## src/rtl/sonar_pkg.sv

```systemverilog
// sonar_pkg: shared types and constants for the round-robin HC-SR04 scheduler.
package sonar_pkg;

    // Scheduler phases within one sensor slot.
    typedef enum logic [2:0] {
        ST_TRIG,
        ST_WAIT_ECHO,
        ST_MEASURE,
        ST_GUARD,
        ST_HOLD
    } state_e;

    // Echo width in microseconds.
    typedef logic [11:0] width_t;

    // Saturation value of an echo width; also reported on timeouts.
    localparam width_t MAX_US = 12'd4095;

endpackage

```

## src/rtl/us_tick.sv

```systemverilog
// us_tick: one-clk pulse every CLK_PER_US clk cycles, the microsecond timebase
// for every counter in the scheduler.
module us_tick #(
    parameter int CLK_PER_US = 40
) (
    input  logic clk,
    input  logic rst_n,
    output logic tick_o
);

    localparam int CW = (CLK_PER_US > 1) ? $clog2(CLK_PER_US) : 1;

    logic [CW-1:0] cnt_q, cnt_d;

    assign tick_o = (cnt_q == CW'(CLK_PER_US - 1));

    // Wrap the divider on the tick cycle.
    always_comb begin
        cnt_d = cnt_q + CW'(1);
        if (tick_o) cnt_d = '0;
    end

    // Divider register.
    always_ff @(posedge clk or negedge rst_n) begin
        // NOTE: clocked state uses non-blocking assignments and clears asynchronously on rst_n low.
        if (!rst_n) cnt_q <= '0;
        else        cnt_q <= cnt_d;
    end

endmodule

```

## src/rtl/sonar_scheduler.sv

```systemverilog
// sonar_scheduler: round-robin HC-SR04 trigger/echo scheduler with a
// valid/ready result port. Optional macro SONAR_SCHED_MASK_EN adds a
// sensor_en input; disabled sensors are skipped when a slot advances.
module sonar_scheduler
    import sonar_pkg::*;
#(
    parameter int CLK_PER_US   = 40,
    parameter int NUM_SENSORS  = 4,
    parameter int TRIG_US      = 20,
    parameter int SLOT_US      = 15000,
    parameter int ECHO_WAIT_US = 1000
) (
    input  logic                   clk,
    input  logic                   reset,
    input  logic [NUM_SENSORS-1:0] echo,
`ifdef SONAR_SCHED_MASK_EN
    input  logic [NUM_SENSORS-1:0] sensor_en,
`endif
    output logic [NUM_SENSORS-1:0] trig,
    output logic                   dist_valid,
    input  logic                   dist_ready,
    output logic [2:0]             dist_id,
    output logic [11:0]            dist_us,
    output logic                   dist_timeout
);

    logic                   tick;
    logic [NUM_SENSORS-1:0] sync1_q, sync2_q, en_vec, trig_q, trig_d;
    logic [7:0]             echo_pad, en_pad;
    logic                   echo_cur, nxt_found, pending, xfer;
    logic [2:0]             cur_q, cur_d, nxt_idx;
    logic [15:0]            slot_q, slot_d;
    width_t                 wid_q, wid_d, res_us, dist_us_q;
    state_e                 state_q, state_d;
    logic                   res_fire, res_to;
    logic                   dist_valid_q, dist_to_q;
    logic [2:0]             dist_id_q;

    us_tick #(.CLK_PER_US(CLK_PER_US)) u_us_tick (
        .clk    (clk),
        .rst_n  (reset),
        .tick_o (tick)
    );

    // One-hot trigger pattern for a sensor index.
    function automatic logic [NUM_SENSORS-1:0] sel_onehot(input logic [2:0] idx);
        logic [NUM_SENSORS-1:0] v;
        for (int i = 0; i < NUM_SENSORS; i++) v[i] = (3'(i) == idx);
        return v;
    endfunction

    // Next enabled sensor after 'from', wrapping; MSB flags that one exists.
    function automatic logic [3:0] pick_next(input logic [2:0] from, input logic [7:0] en);
        logic       found;
        logic [2:0] idx, cand;
        found = 1'b0;
        idx   = from;
        for (int k = 1; k <= NUM_SENSORS; k++) begin
            cand = 3'((int'(from) + k) % NUM_SENSORS);
            if (!found && en[cand]) begin
                found = 1'b1;
                idx   = cand;
            end
        end
        return {found, idx};
    endfunction

`ifdef SONAR_SCHED_MASK_EN
    assign en_vec = sensor_en;
`else
    assign en_vec = '1;
`endif

    assign echo_pad               = 8'(sync2_q);
    assign en_pad                 = 8'(en_vec);
    assign echo_cur               = echo_pad[cur_q];
    assign {nxt_found, nxt_idx}   = pick_next(cur_q, en_pad);
    assign pending                = dist_valid_q && !dist_ready;
    assign xfer                   = dist_valid_q && dist_ready;

    // Two-flop synchronizer on every raw echo pin.
    always_ff @(posedge clk or negedge reset) begin
        if (!reset) begin
            sync1_q <= '0;
            sync2_q <= '0;
        end else begin
            sync1_q <= echo;
            sync2_q <= sync1_q;
        end
    end

    // Slot FSM: trigger, echo wait, width measurement, guard, backpressure hold.
    always_comb begin
        // NOTE: every always_comb output gets a default first so no path infers a latch.
        state_d  = state_q;
        cur_d    = cur_q;
        slot_d   = slot_q;
        wid_d    = wid_q;
        trig_d   = trig_q;
        res_fire = 1'b0;
        res_us   = wid_q;
        res_to   = 1'b0;
        if (tick && state_q != ST_HOLD) slot_d = slot_q + 16'd1;
        unique case (state_q)
            ST_TRIG: begin
                if (tick) begin
                    if (trig_q == '0) begin
                        // Pulse not started yet (after reset or HOLD): start on this tick.
                        slot_d = '0;
                        if (en_pad[cur_q]) trig_d  = sel_onehot(cur_q);
                        else               state_d = ST_GUARD;
                    end else if (slot_q == 16'(TRIG_US - 1)) begin
                        trig_d  = '0;
                        wid_d   = '0;
                        state_d = ST_WAIT_ECHO;
                    end
                end
            end
            ST_WAIT_ECHO: begin
                if (echo_cur) begin
                    wid_d   = '0;
                    state_d = ST_MEASURE;
                end else if (tick) begin
                    if (wid_q == width_t'(ECHO_WAIT_US - 1)) begin
                        res_fire = 1'b1;
                        res_us   = MAX_US;
                        res_to   = 1'b1;
                        state_d  = ST_GUARD;
                    end else begin
                        wid_d = wid_q + width_t'(1);
                    end
                end
            end
            ST_MEASURE: begin
                if (!echo_cur) begin
                    res_fire = 1'b1;
                    state_d  = ST_GUARD;
                end else if (wid_q == MAX_US) begin
                    res_fire = 1'b1;
                    res_to   = 1'b1;
                    state_d  = ST_GUARD;
                end else if (tick) begin
                    wid_d = wid_q + width_t'(1);
                end
            end
            ST_GUARD: begin
                if (tick && slot_q == 16'(SLOT_US - 1)) begin
                    slot_d = '0;
                    if (nxt_found) begin
                        if (pending) begin
                            state_d = ST_HOLD;
                        end else begin
                            cur_d   = nxt_idx;
                            trig_d  = sel_onehot(nxt_idx);
                            state_d = ST_TRIG;
                        end
                    end
                end
            end
            ST_HOLD: begin
                if (xfer) begin
                    slot_d = '0;
                    if (nxt_found) begin
                        cur_d   = nxt_idx;
                        state_d = ST_TRIG;
                    end else begin
                        state_d = ST_GUARD;
                    end
                end
            end
            default: state_d = ST_TRIG;
        endcase
    end

    // FSM and counter registers.
    always_ff @(posedge clk or negedge reset) begin
        if (!reset) begin
            state_q <= ST_TRIG;
            cur_q   <= '0;
            slot_q  <= '0;
            wid_q   <= '0;
            trig_q  <= '0;
        end else begin
            state_q <= state_d;
            cur_q   <= cur_d;
            slot_q  <= slot_d;
            wid_q   <= wid_d;
            trig_q  <= trig_d;
        end
    end

    // Result register: loads on a terminating event, holds until transferred.
    always_ff @(posedge clk or negedge reset) begin
        if (!reset) begin
            dist_valid_q <= 1'b0;
            dist_id_q    <= '0;
            dist_us_q    <= '0;
            dist_to_q    <= 1'b0;
        end else if (res_fire) begin
            dist_valid_q <= 1'b1;
            dist_id_q    <= cur_q;
            dist_us_q    <= res_us;
            dist_to_q    <= res_to;
        end else if (xfer) begin
            dist_valid_q <= 1'b0;
        end
    end

    assign trig         = trig_q;
    assign dist_valid   = dist_valid_q;
    assign dist_id      = dist_id_q;
    assign dist_us      = dist_us_q;
    assign dist_timeout = dist_to_q;

endmodule

```

## config.mk

```make
export PLATFORM = asap7
export DESIGN_NAME = sonar_scheduler
export DESIGN_NICKNAME = d
export VERILOG_FILES = /design/src/rtl/sonar_pkg.sv /design/src/rtl/us_tick.sv /design/src/rtl/sonar_scheduler.sv
export SDC_FILE = /design/constraint.sdc
export NUM_CORES = 1
export LEC_CHECK = 0
export ABC_AREA = 1
export ABC_CLOCK_PERIOD_IN_PS = 493
export BUFFER_PORTS_ARGS = -buffer_cell BUFx2_ASAP7_75t_R
export CAP_MARGIN = 20
export CORE_MARGIN = 3
export CORE_UTILIZATION = 62
export CORNER = WC
export DETAILED_ROUTE_END_ITERATION = 8
export PLACE_DENSITY = 0.89
export RECOVER_POWER = 50
export SLEW_MARGIN = 20
export SYNTH_ARGS = -nofsm -noshare
export SYNTH_HDL_FRONTEND = slang
export SYNTH_SLANG_ARGS = --single-unit
```

## constraint.sdc

```tcl
# times in ps, capacitances in fF
create_clock -name clk -period 493 [get_ports clk]
set_clock_uncertainty 10 [all_clocks]
set_input_delay 24.65 -clock clk [delete_from_list [all_inputs] [get_ports clk]]
set_output_delay 24.65 -clock clk [all_outputs]
set_load 5 [all_outputs]
```

==> results of run 1 <==
## kinds of logic after synthesis
logic type / after synthesis
compound gates: 77
xor+xnor: 22
buf+inv: 95
flops: 67
other cells: 2
simple gates: 234
## cells in the final DEF (no fill, tap or decap), drive strengths merged
master     instances
OR3                4
BUF              109
NAND2             81
INV               80
AOI21             10
NOR3               3
OAI22              1
OR4                3
XOR2              21
NOR2              64
DFFASRHQN         67
TIEHI             67
AND4               2
OA21               9
AOI22              3
AO21              12
AND3              20
AND2              30
OAI21             42
TIELO              1
OR2                1
NAND3             26
XNOR2              1
## critical path, stage by stage (launching register included)
cell and delay [ps]:
DFFASRHQNx1_ASAP7_75t_R 110, BUFx6f_ASAP7_75t_R 44, NOR2x1_ASAP7_75t_R 24, OAI21x1_ASAP7_75t_R 38, AND3x4_ASAP7_75t_R 66, INVx3_ASAP7_75t_R 16, NAND2x2_ASAP7_75t_R 14, NOR2x2_ASAP7_75t_R 24
BUFx6f_ASAP7_75t_R 47, NAND3x1_ASAP7_75t_R 29, NAND2x2_ASAP7_75t_R 23
## worst paths after layout
path | slack, ps | cells past startpoint | end | startpoint
max in group asynchronous | 298 | 5 | wid_q[7]$_DFFE_PN0P_ | reset
min | 13 | 5 | sync1_q[1]$_DFF_PN0_ | echo[1]
min in group asynchronous | 38 | 6 | slot_q[9]$_DFF_PN0_ | reset
min reg2reg | 62 | 1 | sync2_q[2]$_DFF_PN0_ | sync1_q[2]$_DFF_PN0_
max reg2reg | 9 | 10 | wid_q[0]$_DFFE_PN0P_ | cur_q[0]$_DFFE_PN0P_
max | 9 | 10 | wid_q[0]$_DFFE_PN0P_ | cur_q[0]$_DFFE_PN0P_
## per-stage QoR
step	TNS [ps]	setup slack (ps)	util (%)	area [µm²]	instances
CTS	0	1.68	74.2	79.7	721
global route	-63.0	-10.1	75.1	80.8	733
global placement	0	17.6	71.0	76.4	683
detailed placement	0	8.63	71.0	76.4	683
floorplan	0	22.3	-	71.7	563
finish	0	9.03	75.1	80.8	733
## power groups by stage
stage                     Clock, mW  Sequential [mW]  Combinational, mW
final                        0.0834            0.118              0.357
after global routing         0.0883            0.119              0.372
after CTS                    0.0826            0.118              0.335
after detailed placement          0            0.120              0.330
after global placement            0            0.120              0.326
after floorplan                   0            0.120              0.309
## state kept, by name, indices dropped and copies added (netlist names)
signal	cells
wid_q	12
dist_id	2
slot_q	16
dist_timeout	1
cur_q	2
sync1_q	4
dist_valid	1
u_us_tick.cnt_q	6
state_q	3
dist_us	12
sync2_q	4
trig	4
## routing by layer
layer  track usage, %  vias up
M7                  0        -
M6                  0        0
M5              0.935        0
M4               1.94       28
M3               12.5      291
M2               12.2     2606
M1                  -     1779
## final cells by class
type | instances | area, µm²
Sequential cell | 67 | 25.4
Tie cell | 68 | 2.97
Inverter | 78 | 3.76
Timing Repair Buffer | 96 | 7.49
Multi-Input combinational cell | 333 | 37.4
Clock inverter | 2 | 0.190
Clock buffer | 13 | 1.34
Fill cell | 438 | 26.7
Tap cell | 76 | 2.22
## timing repair
action / 4_1_cts / 5_1_grt
cloned: 0 / 1
endpoints found under the setup margin: 6 / 26
hold endpoints to repair: 63 / 4
hold buffers: 23 / 3
setup buffers: 0 / 8
pin swaps: 1 / 4
==> PnR_summary.wiki, run 1 <==
{| class="wikitable"
! Metric !! Value
|-
| Worst vdd ir || 0.00642 V
|-
| Remaining design rule violation count || 0
|-
| Gate count after technology mapping || 497
|-
| Result of the run || complete, but fails checks
|-
| Final WL || 1350 µm
|-
| Arrival time worst endpoint || 544 ps
|-
| Die extent in y || 16.5 µm
|-
| CP required || 553 ps
|-
| Total inserted antenna cells || 0
|-
| Clock power frac || 14.9%
|-
| Seq cells post-synth || 67
|-
| Area fraction in and, or, nand and nor cells after synthesis || 36.5%
|-
| Initial Util || 64.0%
|-
| Number of buffers added on ports || 26
|-
| Leading register cell type out of synthesis || DFFASRHQNx1_ASAP7_75t_R
|-
| Largest net degree at the start of global routing || 55
|-
| Via-per-instance ratio || 6.42
|-
| M2 Wirelength || 469 µm
|-
| Clock root cell || BUFx2_ASAP7_75t_R
|-
| Leak pwr || 896 nW
|-
| Number of iterations in the first detailed-routing pass || 4
|-
| Clock-pin slew of the registers on the worst-case setup and hold paths || 56 ps
|-
| Most area-consuming cells after synthesis || DFFASRHQNx1_ASAP7_75t_R (37%), NAND2x1_ASAP7_75t_R (8.4%), OAI21x1_ASAP7_75t_R (7.1%), NOR2x1_ASAP7_75t_R (6.2%), NAND3x1_ASAP7_75t_R (5.1%)
|-
| Remaining global-route overflow || 0
|-
| Xor/xnor cell area share of the yosys netlist || 5.13%
|-
| Routed length on M3 || 734 µm
|-
| Cts bufs inserted || 9
|-
| Dominant combinational cell family by area after synthesis || simple AND/OR/NAND/NOR gates
|-
| Final antenna-violating net count || 0
|-
| Max capacitance violation total || 0
|-
| Startpoint class of the critical path || flop
|-
| Detailed Place HPWL || 935 µm
|-
| Fraction of post-synthesis cell area in the top cell type by area || 36.9%
|-
| Async S/R FF share, synth || 100%
|-
| Final worst hold slack || 12.5 ps
|-
| Overall power after layout || 559 µW
|-
| Switching Fraction || 52.1%
|-
| Slew headroom || -14.9%
|-
| Pins over their slew limit || 55
|-
| Worst hold path type || in -> reg
|-
| Clock sink count || 67
|-
| Most used standard cells in the synthesized netlist || INVx1_ASAP7_75t_R (68), DFFASRHQNx1_ASAP7_75t_R (67), NAND2x1_ASAP7_75t_R (66), NOR2x1_ASAP7_75t_R (49), OAI21x1_ASAP7_75t_R (42)
|-
| Category of the critical setup timing path || reg -> reg
|-
| Mapped Avg Cell Area || 0.138 µm²
|-
| Post-synthesis sequential area ratio || 36.9%
|-
| Violated checks || slew limit
|-
| Maximum number of buffers from clock root to sink || 2
|-
| Gp weighted congestion || 0.578
|-
| Final min period || 484 ps
|-
| Crit path capture type || flop
|-
| Net Sw Power || 291 µW
|-
| Initial DRC Count || 86
|-
| Portion of total power attributed to combinational logic || 63.9%
|-
| Maximum level of the CTS H-tree || 3
|-
| Share of the synthesized area in compound gates (AO/OA/AOI/OAI) || 12.5%
|-
| Adder and majority cell fraction of the synthesized area || 0%
|-
| Internal Dissipation || 267 µW
|-
| TritonCTS clock tree || built
|-
| Share of layout cells above drive strength 1 || 33.3%
|-
| WL per Instance || 1.84 µm
|-
| Core area || 107 µm²
|-
| Count of final hold-check violations || 0
|-
| # nets final || 660
|-
| Horizontal die dimension || 16.5 µm
|-
| Transition time of the tightest slew-check pin || 368 ps
|-
| GRT Total Usage || 5.74%
|-
| Top fanout value on the critical path || 12
|-
| IO Pins || 28
|-
| Post-synthesis instance area || 68.8 µm²
|-
| First-pass GRT wire length || 2120 µm
|-
| Setup violators final || 0
|-
| Num rows || 38
|-
| Post-synthesis cell type count || 35
|-
| Total number of yosys warnings || 1
|-
| Post-synth top area cell || DFFASRHQNx1_ASAP7_75t_R
|-
| Power Dens Cells || 6920 nW/µm²
|-
| Clk Latency, worst-skew pair || 102 ps
|-
| Sequential cell fraction of total power || 21.1%
|-
| Routed vias || 4704
|-
| Library cell with the highest instance count after synthesis || INVx1_ASAP7_75t_R
|-
| Routed wire length on M4 || 124 µm
|-
| Area enclosed by the die boundary || 273 µm²
|-
| Fin crit share || 98.2%
|-
| Number of global-route vias before repair || 4339
|-
| Highest metal layer used by the detailed router || M5
|-
| Layout-stage area growth over the synthesis result || 17.3%
|-
| Peak clock frequency supported by timing || 2070 MHz
|}
(Power assumes the default switching activity.)
==> run 2, diff against run 1 <==
--- a/config.mk
+++ b/config.mk
@@ -6,7 +6,7 @@
 export NUM_CORES = 1
 export LEC_CHECK = 0
 export ABC_AREA = 1
-export ABC_CLOCK_PERIOD_IN_PS = 493
+export ABC_CLOCK_PERIOD_IN_PS = 540
 export BUFFER_PORTS_ARGS = -buffer_cell BUFx2_ASAP7_75t_R
 export CAP_MARGIN = 20
 export CORE_MARGIN = 3
==> constraint.sdc (replaced) <==
# times in ps, capacitances in fF
create_clock -name clk -period 540 [get_ports clk]
set_clock_uncertainty 10 [all_clocks]
set_input_delay 27 -clock clk [delete_from_list [all_inputs] [get_ports clk]]
set_output_delay 27 -clock clk [all_outputs]
set_load 5 [all_outputs]
==> run 2 against run 1 <==
Sequential share of layout area grew 0.87 points. Flip-flop and latch count is the same. Core utilization down 2.0 points. The run now ends clean.
==> PnR_summary.wiki, run 2 (synthesis gave the netlist of run 1 again) <==
{| class="wikitable"
! Metric !! Value
|-
| Result of the run || finished, final reports clean (was complete, but fails checks)
|-
| Share of layout cells above drive strength 1 || 30.9% (was 33.3%)
|-
| Routed vias || 4542 (was 4704)
|-
| GRT Total Usage || 5.41% (was 5.74%)
|-
| Worst hold path type || in -> reg (unchanged)
|-
| Initial Util || 64.0% (unchanged)
|-
| Slew headroom || 5.71% (was -14.9%)
|-
| Number of buffers added on ports || 26 (unchanged)
|-
| Remaining design rule violation count || 0 (unchanged)
|-
| Core area || 107 µm² (unchanged)
|-
| Area enclosed by the die boundary || 273 µm² (unchanged)
|-
| Largest register FFs || 16 (unchanged)
|-
| Layout-stage area growth over the synthesis result || 14.2% (was 17.3%)
|-
| Cts bufs inserted || 9 (unchanged)
|-
| Final WL || 1230 µm (was 1350 µm)
|-
| Number of iterations in the first detailed-routing pass || 2 (was 4)
|-
| # nets final || 638 (was 660)
|-
| Leading cell types in the layout, fill and taps excluded || BUFx2_ASAP7_75t_R (76), INVx1_ASAP7_75t_R (68), DFFASRHQNx1_ASAP7_75t_R (67), TIEHIx1_ASAP7_75t_R (67), NAND2x1_ASAP7_75t_R (66) (was BUFx2_ASAP7_75t_R (94), INVx1_ASAP7_75t_R (68), DFFASRHQNx1_ASAP7_75t_R (67), TIEHIx1_ASAP7_75t_R (67), NAND2x1_ASAP7_75t_R (66))
|-
| Maximum level of the CTS H-tree || 3 (unchanged)
|-
| Worst setup timing slack at the placement stage || 21.2 ps (was 8.63 ps)
|-
| CP required || 594 ps (was 553 ps)
|-
| TritonCTS clock tree || built (unchanged)
|-
| Peak clock frequency supported by timing || 1940 MHz (was 2070 MHz)
|-
| Fin crit share || 95.4% (was 98.2%)
|-
| Horizontal die dimension || 16.5 µm (unchanged)
|-
| Worst vdd ir || 0.00457 V (was 0.00642 V)
|-
| Power Dens Cells || 6080 nW/µm² (was 6920 nW/µm²)
|-
| Detailed Place HPWL || 897 µm (was 935 µm)
|-
| Setup TNS Final || 0 ps (unchanged)
|-
| Gp weighted congestion || 0.579 (was 0.578)
|-
| Most common cell after layout, fill and taps aside || BUFx2_ASAP7_75t_R (unchanged)
|-
| Initial DRC Count || 72 (was 86)
|-
| Dpl cells || 664 (was 683)
|-
| Fin cells || 711 (was 733)
|-
| Pins over their slew limit || 0 (was 55)
|-
| Most flops, register || slot_q (unchanged)
|-
| Overall power after layout || 478 µW (was 559 µW)
|-
| Num rows || 38 (unchanged)
|-
| Clk Latency, worst-skew pair || 98 ps (was 102 ps)
|-
| Total inserted antenna cells || 0 (unchanged)
|-
| Final worst hold slack || 11.6 ps (was 12.5 ps)
|-
| M2 Wirelength || 445 µm (was 469 µm)
|-
| IO Pins || 28 (unchanged)
|-
| Min setup slack post-route || 24.8 ps (was 9.03 ps)
|-
| Final min period || 515 ps (was 484 ps)
|-
| Setup violators final || 0 (unchanged)
|-
| Clock root cell || BUFx2_ASAP7_75t_R (unchanged)
|-
| Routed length on M3 || 669 µm (was 734 µm)
|-
| Die extent in y || 16.5 µm (unchanged)
|-
| Via-per-instance ratio || 6.39 (was 6.42)
|-
| Routed wire length on M4 || 102 µm (was 124 µm)
|-
| Transition time of the tightest slew-check pin || 302 ps (was 368 ps)
|-
| First-pass GRT wire length || 2010 µm (was 2120 µm)
|-
| Crit path capture type || flop (unchanged)
|-
| Category of the critical setup timing path || reg -> reg (unchanged)
|-
| Unrepaired setup endpoints after global routing || no
|-
| Startpoint class of the critical path || flop (unchanged)
|-
| Top fanout value on the critical path || 12 (unchanged)
|-
| Clock-pin slew of the registers on the worst-case setup and hold paths || 51 ps (was 56 ps)
|-
| Max capacitance violation total || 0 (unchanged)
|-
| Count of final hold-check violations || 0 (unchanged)
|-
| Number of global-route vias before repair || 4242 (was 4339)
|-
| Remaining global-route overflow || 0 (unchanged)
|-
| Arrival time worst endpoint || 569 ps (was 544 ps)
|-
| Count of filler cells inserted in the layout || 464 (was 438)
|-
| Clock sink count || 67 (unchanged)
|-
| Final antenna-violating net count || 0 (unchanged)
|-
| Maximum number of buffers from clock root to sink || 2 (unchanged)
|-
| WL per Instance || 1.73 µm (was 1.84 µm)
|-
| Largest net degree at the start of global routing || 48 (was 55)
|-
| Leak pwr || 853 nW (was 896 nW)
|}
==> run 2: metrics by stage <==
| stage | util (%) | area (µm²) |
|---|---|---|
| floorplan | - | 71.7 |
| global placement | 69.6 | 74.8 |
| detailed placement | 69.6 | 74.8 |
| CTS | 72.5 | 77.9 |
| global route | 73.1 | 78.6 |
| finish | 73.1 | 78.6 |
==> run 2: per-layer routing <==
metal	part of all wire (%)	track usage [%]
M2	36	11.9
M3	54	11.5
M4	8.3	1.49
M5	1.3	1.15
M6	0	0
M7	0	0
==> run 2: final timing paths <==
check | start | end | slack (ps) | cells after the start
worst min-delay path | dist_ready | dist_valid$_DFFE_PN0P_ | 12 | 6
worst max register to register | u_us_tick.cnt_q[1]$_DFF_PN0_ | wid_q[6]$_DFFE_PN0P_ | 25 | 10
max in group asynchronous | reset | wid_q[1]$_DFFE_PN0P_ | 370 | 5
min in group asynchronous | reset | slot_q[3]$_DFF_PN0_ | 24 | 5
worst max-delay path | u_us_tick.cnt_q[1]$_DFF_PN0_ | wid_q[6]$_DFFE_PN0P_ | 25 | 10
worst min register to register | sync1_q[0]$_DFF_PN0_ | sync2_q[0]$_DFF_PN0_ | 59 | 1
==> run 2: power breakdown <==
part	switching [mW]	internal [mW]	leakage (nW)	total, mW
clock	0.0379	0.0322	22.3	0.0701
sequential	0.0118	0.0963	134	0.108
combinational	0.203	0.0954	696	0.299
total	0.253	0.224	853	0.478
==> run 2: area by class of cell <==
| cell class | count | area, µm² | share of cell area, % |
|---|---|---|---|
| clock buffers | 14 | 1.36 | 1.73 |
| well taps | 76 | 2.22 | 2.82 |
| multi-input cells | 333 | 37.3 | 47.4 |
| clock inverters | 1 | 0.0729 | 0.0928 |
| inverters | 78 | 3.76 | 4.79 |
| repair buffers | 74 | 5.55 | 7.07 |
| tie cells | 68 | 2.97 | 3.78 |
| flip-flops and latches | 67 | 25.4 | 32.3 |
==> run 2: worst max-delay path, cell delays in order (launching register included) <==
cell	delay, ps
DFFASRHQNx1_ASAP7_75t_R	119
NOR2x2_ASAP7_75t_R	30
NAND2x2_ASAP7_75t_R	27
NOR2x2_ASAP7_75t_R	61
NOR2x2_ASAP7_75t_R	48
NOR2x2_ASAP7_75t_R	24
NAND2x2_ASAP7_75t_R	18
NOR2x2_ASAP7_75t_R	22
BUFx5_ASAP7_75t_R	60
NAND3x1_ASAP7_75t_R	30
NAND2x2_ASAP7_75t_R	25
==> run 2: repair_timing <==
| action | CTS | global route |
|---|---|---|
| endpoints found under the hold margin | 56 | 0 |
| setup buffers | 0 | 10 |
| setup endpoints to repair | 0 | 9 |
| hold buffers | 22 | 0 |
==> run 3, diff against run 2 <==
--- a/config.mk
+++ b/config.mk
@@ -6,14 +6,14 @@
 export NUM_CORES = 1
 export LEC_CHECK = 0
 export ABC_AREA = 1
-export ABC_CLOCK_PERIOD_IN_PS = 540
+export ABC_CLOCK_PERIOD_IN_PS = 660
 export BUFFER_PORTS_ARGS = -buffer_cell BUFx2_ASAP7_75t_R
 export CAP_MARGIN = 20
 export CORE_MARGIN = 3
-export CORE_UTILIZATION = 62
+export CORE_UTILIZATION = 65
 export CORNER = WC
 export DETAILED_ROUTE_END_ITERATION = 8
-export PLACE_DENSITY = 0.89
+export PLACE_DENSITY = 0.92
 export RECOVER_POWER = 50
 export SLEW_MARGIN = 20
 export SYNTH_ARGS = -nofsm -noshare
==> constraint.sdc (replaced) <==
# times in ps, capacitances in fF
create_clock -name clk -period 660 [get_ports clk]
set_clock_uncertainty 10 [all_clocks]
set_input_delay 33 -clock clk [delete_from_list [all_inputs] [get_ports clk]]
set_output_delay 33 -clock clk [all_outputs]
set_load 5 [all_outputs]
==> run 3 against run 2 <==
Highest routed layer unchanged. Non-clock buffer count decreased by 17. Largest power group unchanged. Core utilization increased by 2.2 points. Sequential power decreased by 15%. Die area decreased by 3.0%. Combinational power decreased by 22%. Worst setup slack improved by 46 ps. Fmax decreased by 13%. Sequential share of layout area increased by 0.58 points. Cell area decreased by 1.8%. Global-route usage increased by 0.44 points.
==> PnR_summary.wiki, run 3 (synthesis gave the netlist of run 1 again) <==
{| class="wikitable"
! Metric !! Value
|-
| Dpl cells || 654 (was 664)
|-
| Routed length on M3 || 680 µm (was 669 µm)
|-
| Most flops, register || slot_q (unchanged)
|-
| Maximum number of buffers from clock root to sink || 2 (unchanged)
|-
| Leading cell types in the layout, fill and taps excluded || INVx1_ASAP7_75t_R (68), DFFASRHQNx1_ASAP7_75t_R (67), TIEHIx1_ASAP7_75t_R (67) (was BUFx2_ASAP7_75t_R (76), INVx1_ASAP7_75t_R (68), DFFASRHQNx1_ASAP7_75t_R (67), TIEHIx1_ASAP7_75t_R (67), NAND2x1_ASAP7_75t_R (66))
|-
| Fin crit share || 89.2% (was 95.4%)
|-
| Count of final hold-check violations || 0 (unchanged)
|-
| Clock root cell || BUFx2_ASAP7_75t_R (unchanged)
|-
| Worst hold path type || in -> reg (unchanged)
|-
| Switching Fraction || 54.9% (was 52.9%)
|-
| Post CTS Setup Buffer Count || 0 (unchanged)
|-
| Detailed Place HPWL || 924 µm (was 897 µm)
|-
| Cts bufs inserted || 9 (unchanged)
|-
| Initial Util || 67.2% (was 64.0%)
|-
| Max capacitance violation total || 0 (unchanged)
|-
| Slew headroom || 8.88% (was 5.71%)
|-
| Gp weighted congestion || 0.537 (was 0.579)
|-
| Setup TNS Final || 0 ps (unchanged)
|-
| Largest net degree at the start of global routing || 45 (was 48)
|-
| Via-per-instance ratio || 6.30 (was 6.39)
|-
| Pins over their slew limit || 0 (unchanged)
|-
| Number of buffers added on ports || 26 (unchanged)
|-
| Peak clock frequency supported by timing || 1700 MHz (was 1940 MHz)
|-
| Clock sink count || 67 (unchanged)
|-
| Core area || 102 µm² (was 107 µm²)
|-
| Number of global-route vias before repair || 4321 (was 4242)
|-
| Transition time of the tightest slew-check pin || 292 ps (was 302 ps)
|-
| Power Dens Cells || 4940 nW/µm² (was 6080 nW/µm²)
|-
| Largest register FFs || 16 (unchanged)
|-
| Fin cells || 693 (was 711)
|-
| Category of the critical setup timing path || reg -> reg (unchanged)
|-
| Clk Latency, worst-skew pair || 100 ps (was 98 ps)
|-
| TritonCTS clock tree || built (unchanged)
|-
| Worst vdd ir || 0.00374 V (was 0.00457 V)
|-
| Share of layout cells above drive strength 1 || 29.1% (was 30.9%)
|-
| Overall power after layout || 382 µW (was 478 µW)
|-
| Count of hold-fix buffers inserted at cts || 23 (was 22)
|-
| Maximum level of the CTS H-tree || 3 (unchanged)
|-
| Clock-pin slew of the registers on the worst-case setup and hold paths || 57 ps (was 51 ps)
|-
| Layout-stage area growth over the synthesis result || 12.2% (was 14.2%)
|-
| IO Pins || 28 (unchanged)
|-
| Top fanout value on the critical path || 12 (unchanged)
|-
| Sequential cell fraction of total power || 24.0% (was 22.7%)
|-
| Area enclosed by the die boundary || 265 µm² (was 273 µm²)
|-
| CP required || 720 ps (was 594 ps)
|-
| M2 Wirelength || 416 µm (was 445 µm)
|-
| Leak pwr || 818 nW (was 853 nW)
|-
| Num rows || 37 (was 38)
|-
| First-pass GRT wire length || 2050 µm (was 2010 µm)
|-
| GRT Total Usage || 5.85% (was 5.41%)
|-
| Startpoint class of the critical path || flop (unchanged)
|-
| Final antenna-violating net count || 0 (unchanged)
|-
| Final min period || 589 ps (was 515 ps)
|-
| Routed wire length on M4 || 97 µm (was 102 µm)
|-
| Result of the run || finished, final reports clean (unchanged)
|-
| Arrival time worst endpoint || 648 ps (was 569 ps)
|-
| Die extent in y || 16.3 µm (was 16.5 µm)
|-
| Initial DRC Count || 55 (was 72)
|-
| Remaining global-route overflow || 0 (unchanged)
|-
| Final WL || 1240 µm (was 1230 µm)
|-
| Net Sw Power || 209 µW (was 253 µW)
|-
| Number of iterations in the first detailed-routing pass || 3 (was 2)
|-
| Routed vias || 4366 (was 4542)
|-
| Unrepaired setup endpoints after global routing || no (unchanged)
|-
| WL per Instance || 1.79 µm (was 1.73 µm)
|-
| Clock power frac || 15.1% (was 14.7%)
|-
| Flop-to-flop setup slack || 71 ps (was 25 ps)
|-
| Portion of total power attributed to combinational logic || 60.9% (was 62.7%)
|-
| Remaining design rule violation count || 0 (unchanged)
|-
| Horizontal die dimension || 16.3 µm (was 16.5 µm)
|-
| # nets final || 621 (was 638)
|-
| Total inserted antenna cells || 0 (unchanged)
|-
| Most common cell after layout, fill and taps aside || INVx1_ASAP7_75t_R (was BUFx2_ASAP7_75t_R)
|-
| Setup violators final || 0 (unchanged)
|-
| Crit path capture type || flop (unchanged)
|-
| Internal Dissipation || 171 µW (was 224 µW)
|}
-- run 3: changes by cell type in the layout (fill, tap and decap cells not counted), sizes merged --
cell / delta
BUF: -20
INV: +4
-- run 3: per-layer routing --
metal	share of wire (%)	global-route usage, %	vias to the layer above
M3	55	13.0	211
M1	-	-	1703
M6	0	0	0
M7	0	0	-
M4	7.8	1.74	35
M2	34	11.5	2417
M5	3.6	1.87	0
-- run 3: power groups by stage --
stage / clock (mW) / sequential [mW] / combinational, mW
4_1_cts: 0.0581 / 0.0910 / 0.231
6_report: 0.0577 / 0.0916 / 0.232
3_5_place_dp: 0 / 0.0931 / 0.229
3_3_place_gp: 0 / 0.0926 / 0.225
5_1_grt: 0.0617 / 0.0922 / 0.242
2_1_floorplan: 0 / 0.0897 / 0.231
-- run 3: worst max-delay path, stage by stage (launching register included) --
cell,delay [ps]
DFFASRHQNx1_ASAP7_75t_R,157
NOR2x1_ASAP7_75t_R,49
OAI21x1_ASAP7_75t_R,58
NAND3x2_ASAP7_75t_R,39
NAND2x2_ASAP7_75t_R,55
INVx2_ASAP7_75t_R,33
OAI21x1_ASAP7_75t_R,44
BUFx5_ASAP7_75t_R,62
OAI21x1_ASAP7_75t_R,25
NAND2x2_ASAP7_75t_R,21
-- run 3: cell type report --
| type | count | area [µm²] |
|---|---|---|
| Tie cell | 68 | 2.97 |
| Fill cell | 484 | 25.3 |
| Timing Repair Buffer | 57 | 4.21 |
| Sequential cell | 67 | 25.4 |
| Inverter | 78 | 3.76 |
| Clock inverter | 5 | 0.437 |
| Tap cell | 74 | 2.16 |
| Clock buffer | 11 | 1.01 |
| Multi-Input combinational cell | 333 | 37.3 |
-- run 3: final timing paths --
check / from / end / depth (start not counted)
setup / recovery: cur_q[0]$_DFFE_PN0P_ / wid_q[8]$_DFFE_PN0P_ / 9
hold / removal: echo[0] / sync1_q[0]$_DFF_PN0_ / 5
setup reg to reg: cur_q[0]$_DFFE_PN0P_ / wid_q[8]$_DFFE_PN0P_ / 9
hold reg to reg: sync1_q[1]$_DFF_PN0_ / sync2_q[1]$_DFF_PN0_ / 1
max in group asynchronous: reset / wid_q[8]$_DFFE_PN0P_ / 5
min in group asynchronous: reset / sync2_q[0]$_DFF_PN0_ / 5
-- run 3: per-stage QoR --
step | cell area [µm²] | setup WS [ps] | hold slack (ps) | util [%]
floorplan | 71.7 | 189 | -5.25 | -
global placement | 74.1 | 107 | 30.0 | 72.3
detailed placement | 74.1 | 87.8 | 30.0 | 72.3
CTS | 77.3 | 75.4 | 14.0 | 75.4
global route | 77.2 | 49.1 | 6.42 | 75.3
finish | 77.2 | 71.0 | 17.3 | 75.3
